File: src/rtl/cdb_arbiter.sv
// Common data bus arbiter: per-source result FIFOs feeding one registered broadcast per cycle.
// Latency: an uncontested accept in cycle t is broadcast in cycle t+1; each lost arbitration adds a cycle.
// Backpressure: src_ready[i] is !full[i] from registered state only; rdy_in=0 freezes everything.
//
// Ports: clk_in/rst_in (sync, active-high), rdy_in (pause), flush (drop everything pending),
//        src_valid/src_ready/src_rob_id/src_value (packed per source, source i at [i*W +: W]),
//        cdb_valid/cdb_rob_id/cdb_value/cdb_src (registered broadcast).
// Build option: define CDB_FIXED_PRIO_EN for fixed priority (lowest index wins) instead of round-robin.

`ifndef ROB_WIDTH_BIT
`define ROB_WIDTH_BIT 4
`endif

// Generic circular FIFO with occupancy count.
// Latency: a push is visible at the head on the following cycle.
// Backpressure: caller must not push when full; en=0 holds all state, clr empties it.
module cdb_fifo #(
    parameter int W  = 8,
    parameter int AW = 2
) (
    input  logic         clk_in,
    input  logic         rst_in,
    input  logic         en,
    input  logic         clr,
    input  logic         push,
    input  logic [W-1:0] push_dat,
    input  logic         pop,
    output logic [W-1:0] head_dat,
    output logic         empty,
    output logic         full
);
    localparam int DEPTH = 1 << AW;

    logic [W-1:0]  mem [DEPTH];
    logic [AW-1:0] wr_ptr;
    logic [AW-1:0] rd_ptr;
    logic [AW:0]   count;   // one extra bit so full and empty are distinguishable

    always_ff @(posedge clk_in) begin
        if (rst_in) begin
            wr_ptr <= '0;
            rd_ptr <= '0;
            count  <= '0;
        end else if (en) begin
            if (clr) begin
                wr_ptr <= '0;
                rd_ptr <= '0;
                count  <= '0;
            end else begin
                if (push) wr_ptr <= wr_ptr + 1'b1;
                if (pop)  rd_ptr <= rd_ptr + 1'b1;
                if (push && !pop)      count <= count + 1'b1;
                else if (!push && pop) count <= count - 1'b1;
            end
        end
    end

    // Storage needs no reset; occupancy alone decides what is valid.
    always_ff @(posedge clk_in) begin
        if (!rst_in && en && !clr && push) mem[wr_ptr] <= push_dat;
    end

    assign head_dat = mem[rd_ptr];
    assign empty    = (count == '0);
    assign full     = (count == (AW+1)'(DEPTH));
endmodule

module cdb_arbiter #(
    parameter int NUM_SRC       = 3,
    parameter int FIFO_SIZE_BIT = 2,
    parameter int ROB_ID_BIT    = `ROB_WIDTH_BIT
) (
    input  logic                          clk_in,
    input  logic                          rst_in,
    input  logic                          rdy_in,
    input  logic                          flush,
    input  logic [NUM_SRC-1:0]            src_valid,
    output logic [NUM_SRC-1:0]            src_ready,
    input  logic [NUM_SRC*ROB_ID_BIT-1:0] src_rob_id,
    input  logic [NUM_SRC*32-1:0]         src_value,
    output logic                          cdb_valid,
    output logic [ROB_ID_BIT-1:0]         cdb_rob_id,
    output logic [31:0]                   cdb_value,
    output logic [$clog2(NUM_SRC)-1:0]    cdb_src
);
    localparam int SW = $clog2(NUM_SRC);
    localparam int W  = ROB_ID_BIT + 32;   // {tag, value}

    logic [NUM_SRC-1:0] full;
    logic [NUM_SRC-1:0] empty;
    logic [NUM_SRC-1:0] accept;
    logic [NUM_SRC-1:0] cand_vld;
    logic [NUM_SRC-1:0] grant_oh;
    logic [NUM_SRC-1:0] push;
    logic [NUM_SRC-1:0] pop;
    logic [W-1:0]       inc_dat  [NUM_SRC];
    logic [W-1:0]       head_dat [NUM_SRC];
    logic [W-1:0]       cand_dat [NUM_SRC];

    logic               grant_vld;
    logic [SW-1:0]      grant_idx;
    logic [W-1:0]       win_dat;

    assign src_ready = ~full;

    for (genvar gi = 0; gi < NUM_SRC; gi++) begin : g_src
        assign inc_dat[gi]  = {src_rob_id[gi*ROB_ID_BIT +: ROB_ID_BIT], src_value[gi*32 +: 32]};
        assign accept[gi]   = src_valid[gi] & ~full[gi];
        // Queued head always goes first so a new result cannot overtake older ones.
        assign cand_vld[gi] = ~empty[gi] | accept[gi];
        assign cand_dat[gi] = empty[gi] ? inc_dat[gi] : head_dat[gi];
        assign grant_oh[gi] = grant_vld && (grant_idx == SW'(gi));
        // A result granted straight from the input never enters the FIFO.
        assign push[gi]     = accept[gi] & ~(grant_oh[gi] & empty[gi]);
        assign pop[gi]      = grant_oh[gi] & ~empty[gi];

        cdb_fifo #(.W(W), .AW(FIFO_SIZE_BIT)) u_fifo (
            .clk_in   (clk_in),
            .rst_in   (rst_in),
            .en       (rdy_in),
            .clr      (flush),
            .push     (push[gi]),
            .push_dat (inc_dat[gi]),
            .pop      (pop[gi]),
            .head_dat (head_dat[gi]),
            .empty    (empty[gi]),
            .full     (full[gi])
        );
    end

`ifdef CDB_FIXED_PRIO_EN
    always_comb begin
        grant_vld = 1'b0;
        grant_idx = '0;
        for (int k = 0; k < NUM_SRC; k++) begin
            if (!grant_vld && cand_vld[k]) begin
                grant_vld = 1'b1;
                grant_idx = SW'(k);
            end
        end
    end
`else
    logic [SW-1:0] rr_ptr;
    int unsigned   scan_idx;

    // Search upward from rr_ptr, wrapping at NUM_SRC.
    always_comb begin
        grant_vld = 1'b0;
        grant_idx = '0;
        scan_idx  = 0;
        for (int k = 0; k < NUM_SRC; k++) begin
            scan_idx = (int'(rr_ptr) + k) % NUM_SRC;
            if (!grant_vld && cand_vld[scan_idx]) begin
                grant_vld = 1'b1;
                grant_idx = SW'(scan_idx);
            end
        end
    end

    always_ff @(posedge clk_in) begin
        if (rst_in) begin
            rr_ptr <= '0;
        end else if (rdy_in) begin
            if (flush)
                rr_ptr <= '0;
            else if (grant_vld)
                rr_ptr <= (grant_idx == SW'(NUM_SRC-1)) ? '0 : grant_idx + 1'b1;
        end
    end
`endif

    assign win_dat = cand_dat[grant_idx];

    // Tag and value hold across idle cycles; only cdb_valid drops.
    always_ff @(posedge clk_in) begin
        if (rst_in) begin
            cdb_valid  <= 1'b0;
            cdb_rob_id <= '0;
            cdb_value  <= '0;
            cdb_src    <= '0;
        end else if (rdy_in) begin
            if (flush) begin
                cdb_valid <= 1'b0;
            end else begin
                cdb_valid <= grant_vld;
                if (grant_vld) begin
                    cdb_rob_id <= win_dat[32 +: ROB_ID_BIT];
                    cdb_value  <= win_dat[31:0];
                    cdb_src    <= grant_idx;
                end
            end
        end
    end
endmodule

File: config.mk
export PLATFORM = asap7
export DESIGN_NAME = cdb_arbiter
export DESIGN_NICKNAME = d
export VERILOG_FILES = /design/src/rtl/cdb_arbiter.sv
export SDC_FILE = /design/constraint.sdc
export NUM_CORES = 1
export LEC_CHECK = 0
export BUFFER_PORTS_ARGS = -buffer_cell BUFx2_ASAP7_75t_R
export CAP_MARGIN = 10
export CORE_AREA = 2.5 2.5 37.2 51.3
export CORNER = BC
export CTS_BUF_LIST = BUFx4_ASAP7_75t_R
export DETAILED_ROUTE_END_ITERATION = 10
export DIE_AREA = 0 0 39.7 53.8
export PLACE_DENSITY_LB_ADDON = 0.05
export RECOVER_POWER = 50
export SYNTH_ARGS = -nofsm -noshare
export SYNTH_HDL_FRONTEND = slang
export SYNTH_HIERARCHICAL = 1
export SYNTH_MINIMUM_KEEP_SIZE = 0
export SYNTH_SLANG_ARGS = --single-unit
export TNS_END_PERCENT = 30
File: constraint.sdc
# times in ps, capacitances in fF
create_clock -name clk_in -period 790 [get_ports clk_in]
set_input_delay 79 -clock clk_in [delete_from_list [all_inputs] [get_ports clk_in]]
set_output_delay 79 -clock clk_in [all_outputs]
set_load 10 [all_outputs]
Word level (Yosys, flattened, before mapping)
Memories as Yosys holds them, arrays and structs flattened. A register that Yosys moved wholly into a read port is not among the register bits.
Cells that the tools add are included.
{"block": "op_classes", "add_sub_neg": 15, "div_mod_pow": 3, "order_cmp": 4, "n_eq_ne": 5, "n_mux": 55, "bitwise_logic": 27, "reduce_logical": 51}
{"op": "$mux 36", "count": 5}
{"op": "$lt 32x3->1 const B", "count": 3}
{"op": "$bmux 36 s2", "count": 1}
{"op": "$mod 32x3->32 const B", "count": 2}
{"op": "$mux 2", "count": 24}
{"op": "$mod 3x3->32 const B", "count": 1}
{"op": "$mux 3", "count": 9}
{"op": "$reduce_and 2->1", "count": 10}
{"op": "$logic_and 1x1->1", "count": 16}
{"op": "$add 2x1->2 const B", "count": 7}
{"op": "$reduce_bool 2->1", "count": 7}
{"op": "$mux 1", "count": 13}
{"op": "$and 1x1->1", "count": 12}
{"op": "$logic_not 1->1", "count": 10}
{"op": "$not 1->1", "count": 10}
{"op": "$add 3x1->3 const B", "count": 3}
{"op": "$eq 3x3->1 const B", "count": 3}
{"op": "$logic_not 3->1", "count": 3}
{"op": "$reduce_bool 3->1", "count": 3}
{"op": "$sub 3x1->3 const B", "count": 3}
{"op": "$bmux 1 s2", "count": 3}
{"op": "$add 2x1->3 const B", "count": 1}
{"op": "$add 2x2->3 const B", "count": 1}
{"op": "$ge 3x3->1 const B", "count": 1}
{"op": "7 further kinds", "count": 9}
{"block": "totals", "register_bits": 62, "mem_bits_rw": 432, "input_bits": 115, "out_inout_bits": 42, "elab_cells": 177, "mem_count": 3}
{"memory": "g_src[0].u_fifo.mem", "words": 4, "word_bits": 36, "read_ports": 1, "rd_ports_with_merged_regs": 1, "write_ports": 1, "line": "34", "text": "logic [W-1:0] mem [DEPTH];"}
{"memory": "g_src[1].u_fifo.mem", "words": 4, "word_bits": 36, "read_ports": 1, "rd_ports_with_merged_regs": 1, "write_ports": 1, "line": "34"}
{"memory": "g_src[2].u_fifo.mem", "words": 4, "word_bits": 36, "read_ports": 1, "rd_ports_with_merged_regs": 1, "write_ports": 1, "line": "34"}

Depth between registers and ports, before layout
Gate-level depths: netlist of the first run.
{"block": "logic_depth", "ltp_word": 23, "depth_mapped": 17, "depth_no_buf": 13}

Modules after synthesis
Netlist of the first run, hierarchy kept.
{"mod": "cdb_fifo at g_src[0].u_fifo", "n_inst": 1, "cells_per_inst": 806, "area_per_inst_um2": 104.976, "seq_area_each_um2": 44.615}
{"mod": "cdb_fifo at g_src[1].u_fifo", "n_inst": 1, "cells_per_inst": 805, "area_per_inst_um2": 104.903, "seq_area_each_um2": 44.615}
{"mod": "cdb_fifo at g_src[2].u_fifo", "n_inst": 1, "cells_per_inst": 847, "area_per_inst_um2": 104.116, "seq_area_each_um2": 44.615}
{"mod": "cdb_arbiter", "n_inst": 1, "cells_per_inst": 656, "area_per_inst_um2": 71.034, "seq_area_each_um2": 11.956}

Least setup slack after synthesis of the first run
OpenSTA, ideal clock, no wires.
{"block": "synth_timing", "kind": "reg-to-reg", "from": "register g_src[0].u_fifo.count[0]", "to": "memory g_src[0].u_fifo/mem[0][0] (netlist name)", "setup_ps": 15.0, "arrival_ps": 363.3, "required_ps": 775.0, "setup_slack_ps": 411.7, "path_stages_with_launch": 17, "path_buffers": 6, "synth_period_minus_slack_ps": 378.3, "path_cell_list": "DFFHQNx1 -> BUFx2 -> AND2x2 -> AND2x2 -> INVx1 -> AO21x2 -> AO221x1 -> BUFx3 -> BUFx2 -> NAND2x1 -> OA211x2 -> BUFx6f -> AND4x1 -> AND3x2 -> BUFx12f -> BUFx3 -> AO21x2"}
{"block": "synth_between", "elab_chain_len": 21, "word_cells_on_any_way": 30, "cone_classes": "1 x eq/ne; 14 x mux; 7 x bitwise; 8 x reduce/logical"}
{"item": "from (decl)", "line": "37", "text": "logic [AW:0] count;"}
{"item": "from (signal assigned)", "line": "52", "text": "if (push && !pop) count <= count + 1'b1;"}
{"item": "from (signal assigned)", "line": "53", "text": "else if (!push && pop) count <= count - 1'b1;"}
{"item": "$eq 3x3->1 *", "line": "65", "text": "assign full = (count == (AW+1)'(DEPTH));"}
{"item": "net full[0]", "line": "89", "text": "logic [NUM_SRC-1:0] full;"}
{"item": "$not 1->1 *", "line": "108", "text": "assign accept[gi] = src_valid[gi] & ~full[gi];"}
{"item": "$and 1x1->1 *", "line": "108"}
{"item": "$or 1x1->1", "line": "110", "text": "assign cand_vld[gi] = ~empty[gi] | accept[gi];"}
{"item": "$bmux 1 s2", "line": "153", "text": "if (!grant_vld && cand_vld[scan_idx]) begin"}
{"item": "$mux 1 (not written as such)", "line": "153"}
{"item": "$mux 1", "line": "153"}
{"item": "[7 not listed]"}
{"item": "$logic_and 1x1->1", "line": "112", "text": "assign grant_oh[gi] = grant_vld && (grant_idx == SW'(gi));"}
{"item": "$and 1x1->1", "line": "114", "text": "assign push[gi] = accept[gi] & ~(grant_oh[gi] & empty[gi]);"}
{"item": "$not 1->1", "line": "114"}
{"item": "$and 1x1->1 *", "line": "114"}
{"item": "net push[0]", "line": "94", "text": "logic [NUM_SRC-1:0] push;"}
{"item": "$logic_and 1x1->1 *", "line": "60", "text": "if (!rst_in && en && !clr && push) mem[wr_ptr] <= push_dat;"}
{"item": "$mux 1 *", "line": "60"}
{"item": "$mux 1 (not written as such) *", "line": "60"}
{"item": "to (decl)", "line": "34"}
The timed path passes the listed nets; every way through them passes the cells marked *. The select of a mux whose other input is x is not followed.

Worst setup path after layout of the first run
{"block": "layout_timing", "from": "register g_src[0].u_fifo.count[0]", "to": "memory g_src[1].u_fifo/mem[2][4] (netlist name)"}
{"block": "layout_between", "word_cells_on_any_way": 30, "cone_classes": "2 x eq/ne; 14 x mux; 7 x bitwise; 7 x reduce/logical"}
{"item": "$logic_not 3->1 *", "line": "64", "text": "assign empty = (count == '0);"}
{"item": "net empty[0]", "line": "90", "text": "logic [NUM_SRC-1:0] empty;"}
{"item": "$not 1->1 *", "line": "110"}
{"item": "$or 1x1->1 *", "line": "110"}
{"item": "$bmux 1 s2", "line": "153"}
{"item": "$mux 1 (not written as such)", "line": "153"}
{"item": "$mux 1", "line": "153"}
{"item": "$logic_not 1->1", "line": "153"}
{"item": "[6 not listed]"}
{"item": "$logic_and 1x1->1 *", "line": "112"}
{"item": "$and 1x1->1 *", "line": "114"}
{"item": "$not 1->1 *", "line": "114"}
{"item": "$and 1x1->1 *", "line": "114"}
{"item": "net push[1]", "line": "94"}
{"item": "$logic_and 1x1->1 *", "line": "60"}
{"item": "$mux 1 *", "line": "60"}
{"item": "$mux 1 (not written as such) *", "line": "60"}
{"item": "to (decl)", "line": "34"}
Marked as above.

==> flow_metrics.tcl, run 1 <==
set metrics [dict create \
    outcome "finished with violations" \
    violations "capacitance limit, slew limit" \
    slew_headroom -0.259 \
    row_count 180 \
    synthTopCellsByCount "500 x DFFHQNx1, 487 x NOR2x1, 387 x AO21x1" \
    grtUsageTotal 0.0618 \
    dr_total_vias 26400 \
    cts_sinks 500 \
    yosys_warnings 35 \
    clock_tree.buffer_depth 3 \
    cts_tree "done" \
    drive_above_1_share 0.346 \
    hpwl_um 7310 \
    slew_viol_final 56 \
    io_pins 157 \
    die_area_um2 2140 \
    clock_skew_ps 7.35 \
    hold_path.class "in -> reg" \
    worst_slew_pin_slew_ps 403 \
    drc 0 \
    io_buffers 156 \
    htree_num_levels 3 \
    whs_ps 15.1 \
    root_buffer "BUFx4" \
    start_util 0.229 \
    syn_nets 3230 \
    avgSynthCellArea_um2 0.124 \
    num-fill-cells 7603 \
    multiInputGateArea_um2 196 \
    grt_pass1_wl_um 15900 \
    grt_max_degree 102 \
    clock_latency_ps 89 \
    hold_viol 0 \
    final.min_clock_period_ps 632 \
    maxCapViolCount 2 \
    total_power_mw 2.97 \
    grt_pass1_vias 24300 \
    syn-cell-area_um2 385 \
    netlist_instances 3114 \
    p_leak_nw 253 \
    required_ps 871 \
    first_pass_iters 4 \
    synth_area_leaders "DFFHQNx1 38%, NOR2x1 11%, AO21x1 8.8%, AO21x2 8.1%, NAND2x1 4.3%" \
    setup_viol 0 \
    ant_nets 0 \
    gr-total-overflow 0 \
    avgViaCountPerCell 7.03 \
    synthDominantCellAreaShare 0.379 \
    synth_flop_cell "DFFHQNx1" \
    synth_seq_cells 500 \
    seq_area_frac_synth 0.379 \
    post-route-period-util 0.800 \
    peakVddDrop_v 0.00134 \
    areaGrowthSynthToFinish_pct 5.46 \
    critPathCaptureType "flip-flop" \
    yosysTopAreaCell "DFFHQNx1" \
    cts-buffers-inserted 95 \
    core_area_um2 1680 \
    clk_pin_slew_ps 15 \
    p_per_area_nw_per_um2 7320 \
    rsz0062_at_grt "false" \
    area.sequential_um2 146 \
    ctsResizeCount 0 \
    yosysUniqueCellTypes 38 \
    worstPathMaxFanout 77 \
    drtIter0Drc 375 \
    n_antenna_cell 0 \
    die_y_um 53.8 \
    fp.dieW_um 39.7 \
    max_freq_mhz 1580 \
    synth-async-reset-ratio 0 \
    crit_arrival_ps 714 \
    final_nets 3353 \
    gp_congestion 0.535 \
    fin_setup_tns_ps 0 \
    yosysMostFrequentCell "DFFHQNx1" \
    worstSetupStartpointType "flip-flop" \
    wirelength_um 11200 \
    path_class "reg -> reg" \
    routedWlPerCell_um 2.99 \
]
==> stage by stage <==
| stage | util | instances | cell area (µm²) | worst slack (ps) |
|---|---|---|---|---|
| 3_5_place_dp | 0.229 | 3508 | 384 | 259 |
| 4_1_cts | 0.242 | 3758 | 407 | 254 |
| 2_1_floorplan | - | 3114 | 385 | 412 |
| 3_3_place_gp | 0.229 | 3508 | 384 | 257 |
| 5_1_grt | 0.241 | 3759 | 406 | 129 |
| 6_report | 0.241 | 3759 | 406 | 158 |
==> path summary, 6_finish.rpt <==
check / cells past startpoint / start / endpoint / slack, ps
hold reg to reg: 2 / g_src[2].u_fifo/mem[1][18] / g_src[2].u_fifo/mem[1][18] / 45
setup reg to reg: 11 / g_src[0].u_fifo/count[0] / g_src[1].u_fifo/mem[2][4] / 158
hold / removal: 2 / src_value[44] / g_src[1].u_fifo/mem[3][12] / 15
setup / recovery: 11 / g_src[0].u_fifo/count[0] / g_src[1].u_fifo/mem[2][4] / 158
==> where the power goes <==
group	switching [mW]	total [mW]	internal [mW]
clock	0.392	0.843	0.450
combinational	0.378	0.831	0.453
sequential	0.103	1.30	1.20
==> per-layer routing <==
metal	GRT usage	vias to the layer above	routed length [µm]
M1	-	10500	-
M2	0.139	14700	4750
M3	0.128	1032	5470
M4	0.0157	218	687
M5	0.0164	0	345
M6	0	0	0
M7	0	-	0
==> critical path: stages, from the launching register on <==
cell	delay, ps
DFFHQNx1	54
AND3x1	86
INVx2	22
AO21x1	24
AO221x2	28
BUFx2	112
OA211x2	52
AND4x1	33
AND3x2	91
BUFx3	49
NOR2x1	13
AO21x2	19
==> cells by family after synthesis <==
group                      count (synthesis)  share of synthesized area
and+or+nand+nor                          954                      0.221
AOI/OAI and AO/OA                       1075                      0.286
DFF                                      500                      0.379
adders and majority gates                  3                    0.00121
buffers and inverters                    578                      0.112
xor gates and xnor gates                   4                    0.00167
==> layout by cell type, fill, tap and decap left out, types with 4 or more instances in the layout <==
master / synthesis / routed
BUFx2: 134 / 247
INVx1: 327 / 328
OA21x2: 138 / 138
AND3x2: 8 / 4
OR2x2: 73 / 73
NAND2x1: 188 / 190
NOR2x1: 487 / 487
OA211x2: 117 / 117
AND3x1: 91 / 95
INVx2: 5 / 21
OR3x1: 7 / 7
AND2x2: 46 / 46
BUFx3: 44 / 20
BUFx4: 0 / 149
AND4x1: 44 / 44
DFFHQNx1: 500 / 497
AOI21x1: 8 / 8
AO21x1: 387 / 388
AO21x2: 307 / 306
OAI21x1: 73 / 73
AND5x1: 4 / 5
AOI211x1: 37 / 37
==> final cells by class <==
cell class | count | area share
clock buffers | 149 | 0.0375
clock inverters | 19 | 0.00280
inverters | 334 | 0.0363
multi-input cells | 2036 | 0.482
flip-flops and latches | 500 | 0.359
well taps | 451 | 0.0324
repair buffers | 270 | 0.0497
==> flip-flops by register name, indices dropped and copies added (netlist names), named ones only <==
name and count:
g_src.u_fifo/count 9, g_src.u_fifo/wr_ptr 6, cdb_rob_id 4, cdb_valid 1
g_src.u_fifo/mem 432, g_src.u_fifo/rd_ptr 6, cdb_src 2, cdb_value 32
rr_ptr 2
==> timing repair <==
item,in CTS,in global routing
endpoints found under the hold margin,222,1
setup buffers,0,0
hold buffers,82,1
Note: power is estimated with default switching activity, not from simulation.
==> run 2: changes to the inputs <==
Settings changed: ABC_AREA from default to 1, CORE_AREA 2.5 2.5 37.2 51.3 to 2.5 2.5 38.2 52.6, DIE_AREA 0 0 39.7 53.8 to 0 0 40.7 55.1.
Clock period 790 ps to 530 ps, I/O delays scaled along.
==> run 2 against run 1 <==
Against the previous run:
- the flow still finishes with violations (capacitance limit, slew limit)
- hold slack got worse by 1.6 ps
- clock power grew 44%
- worst setup slack got worse by 100 ps
- synthesized cell count up 6.4%
- register-to-register slack got worse by 100 ps
- sequential cell count did not move
- global-route usage grew 0.94 points
- clock-buffer cell count down 12
- combinational power grew to 2.6 times the previous value
- core utilization up 1.9 points
- via count grew 14%
- highest routed layer unchanged
==> flow_metrics.tcl, run 2 <==
set metrics [dict create \
    outcome "finished with violations" \
    violations "capacitance limit, slew limit" \
    clk_pin_slew_ps 14 \
    p_per_area_nw_per_um2 11700 \
    clkPwrFrac 0.223 \
    largest_reg_flops 432 \
    dr_total_vias 30100 \
    cts-buffers-inserted 96 \
    hpwl_um 8250 \
    gr-total-overflow 0 \
    placed_cell_area_um2 417 \
    row_count 184 \
    syn_nets 3430 \
    cts_sinks 500 \
    yosysTopAreaCell "DFFHQNx1" \
    worstPathMaxFanout 26 \
    r2r_slack_ps 55 \
    drt-m2-wl_um 5640 \
    multiInputGateArea_um2 222 \
    ant_nets 0 \
    maxCapViolCount 1 \
    wirelength_um 13600 \
    grt_pass1_vias 28700 \
    synth_fa_ha_area_frac 0.000501 \
    seq_area_frac_synth 0.358 \
    netlist_instances 3314 \
    p_comb_frac 0.392 \
    root_buffer "BUFx4" \
    postLayoutCellArea_um2 462 \
    first_pass_iters 4 \
    drtIter0Drc 379 \
    synth-xor-area-share 0.00236 \
    cts_tree "done" \
    drc 0 \
    postCtsSetupBuffers 0 \
    clock_tree.buffer_depth 3 \
    mostFrequentLayoutCells "587 x BUFx2, 518 x AO21x1, 498 x DFFHQNx1" \
    htree_num_levels 3 \
    m3_wirelength_um 6810 \
    synth_flop_cell "DFFHQNx1" \
    final.min_clock_period_ps 475 \
    seq_power_share 0.385 \
    gp_congestion 0.541 \
    required_ps 610 \
    fin_setup_tns_ps 0 \
    slew_viol_final 37 \
    p_int_mw 3.48 \
    area.sequential_um2 146 \
    worstSetupStartpointType "flip-flop" \
    routedWlPerCell_um 3.13 \
    io_pins 157 \
    yosys_warnings 35 \
    avgViaCountPerCell 6.97 \
    grtUsageTotal 0.0712 \
    syn-cell-area_um2 407 \
    crit_arrival_ps 555 \
    p_leak_nw 285 \
    setup_viol 0 \
    ctsResizeCount 0 \
    clock_skew_ps 6.56 \
    clock_latency_ps 89 \
    start_util 0.230 \
    max_freq_mhz 2110 \
    grt_max_degree 74 \
    io_buffers 156 \
    n_antenna_cell 0 \
    p_switching_mw 1.94 \
    final_nets 3925 \
    peakVddDrop_v 0.00283 \
    hold_path.class "in -> reg" \
    critPathCaptureType "flip-flop" \
    synth_compound_area_frac 0.303 \
    synthDominantCellAreaShare 0.358 \
    core_area_um2 1770 \
    final_core_util 0.261 \
    reg.largest.list "g_src.u_fifo/mem (432), cdb_value (32), g_src.u_fifo/count (9)" \
    synthTopCellsByCount "518 x AO21x1, 500 x DFFHQNx1, 452 x NAND2x1" \
    synth-async-reset-ratio 0 \
    post-route-period-util 0.896 \
    yosysMostFrequentCell "AO21x1" \
    areaGrowthSynthToFinish_pct 13.4 \
    layout_setup_ws_ps 55.3 \
    rsz0062_at_grt "false" \
    path_class "reg -> reg" \
    dr_wl_m4_um 766 \
    num-fill-cells 8181 \
    synth_seq_cells 500 \
    final_common_cell "BUFx2" \
    slew_headroom -0.184 \
    fp.dieW_um 40.7 \
    worst_slew_pin_slew_ps 379 \
    switching_share 0.358 \
    die_y_um 55.1 \
    post-place-ws_ps 89.9 \
    drive_above_1_share 0.315 \
    hold_viol 0 \
    die_area_um2 2240 \
    synth_simple_gate_area_share 0.240 \
    yosysUniqueCellTypes 39 \
    synth_area_leaders "DFFHQNx1 36%, AO21x1 11%, NAND2x1 9.7%, OAI21x1 6.6%, OA21x2 6.5%" \
    regMostFlops "g_src.u_fifo/mem" \
    avgSynthCellArea_um2 0.123 \
    synth_comb_area_leader "compound AO/OA/AOI/OAI gates" \
    grt_pass1_wl_um 19100 \
]
## run 2: cell types whose count changed after synthesis, moves of 59 or more
cell	delta
OAI21x1	+159
AO21x2	-307
AO21x1	+131
OA211x2	-116
NAND3x1	+59
NOR2x1	-280
OA21x2	+122
AND3x1	-80
AOI21x1	+199
NAND2x1	+264
OR2x2	-71
## run 2: final timing paths
kind,start,to,cells after the start
max,g_src[1].u_fifo/count[1],g_src[1].u_fifo/mem[3][3],16
min reg2reg,g_src[2].u_fifo/mem[0][7],g_src[2].u_fifo/mem[0][7],2
max reg2reg,g_src[1].u_fifo/count[1],g_src[1].u_fifo/mem[3][3],16
min,src_value[91],cdb_value[27],6
## run 2: cells by family (layout without fill, tap and decap cells)
kind of cell	count (synthesis)	after routing
adders and majority gates	1	1
AOI/OAI and AO/OA	1220	1220
DFF	500	500
xor gates and xnor gates	6	6
and+or+nand+nor	954	954
buffers and inverters	633	1185
## run 2: area by class of cell
cell class,count,share of cell area
clock buffer,137,0.0303
clock inverter,18,0.00240
inverter,392,0.0378
multi-input combinational,2181,0.481
sequential,500,0.316
tap,461,0.0291
timing repair buffer,638,0.104
## run 2: through the flow
| stage | hold WS, ps | power (mW) | std cells |
|---|---|---|---|
| final | 13.5 | 5.42 | 4327 |
| after global routing | 1.24 | 5.65 | 4327 |
| after CTS | 0.180 | 5.49 | 4327 |
| after detailed placement | 43.4 | 4.18 | 3755 |
| after global placement | 43.1 | 4.18 | 3755 |
| after floorplan | 41.6 | 3.84 | 3314 |
## run 2: timing repair
| action | 4_1_cts | 5_1_grt |
|---|---|---|
| endpoints found under the setup margin | 0 | 0 |
| hold buffers | 417 | 0 |
| hold endpoints to repair | 475 | 0 |
## run 2: power groups by stage
stage               clock network [mW]  registers, mW  logic [mW]
finish                            1.21           2.09        2.13
global route                      1.30           2.11        2.25
CTS                               1.24           2.09        2.16
detailed placement                   0           2.14        2.04
global placement                     0           2.14        2.04
floorplan                            0           2.11        1.73
## run 2: worst max-delay path, stage by stage, from the launching register on
cell and delay (ps):
DFFHQNx1 54, AND3x1 26, OAI21x1 22, NAND2x1 27
NAND2x1 11, NOR2x1 10, NAND2x1 8, OAI21x1 12
NOR2x1 19, OA211x2 34, AND2x2 20, NAND2x1 18
NOR2x2 20, NAND2x1 81, BUFx6f 41, OA21x2 21
BUFx2 13
## run 2: layer usage
layer / share of wire / track usage
M2: 0.42 / 0.159
M3: 0.50 / 0.152
M4: 0.057 / 0.0164
M5: 0.025 / 0.0158
M6: 0 / 0
M7: 0 / 0
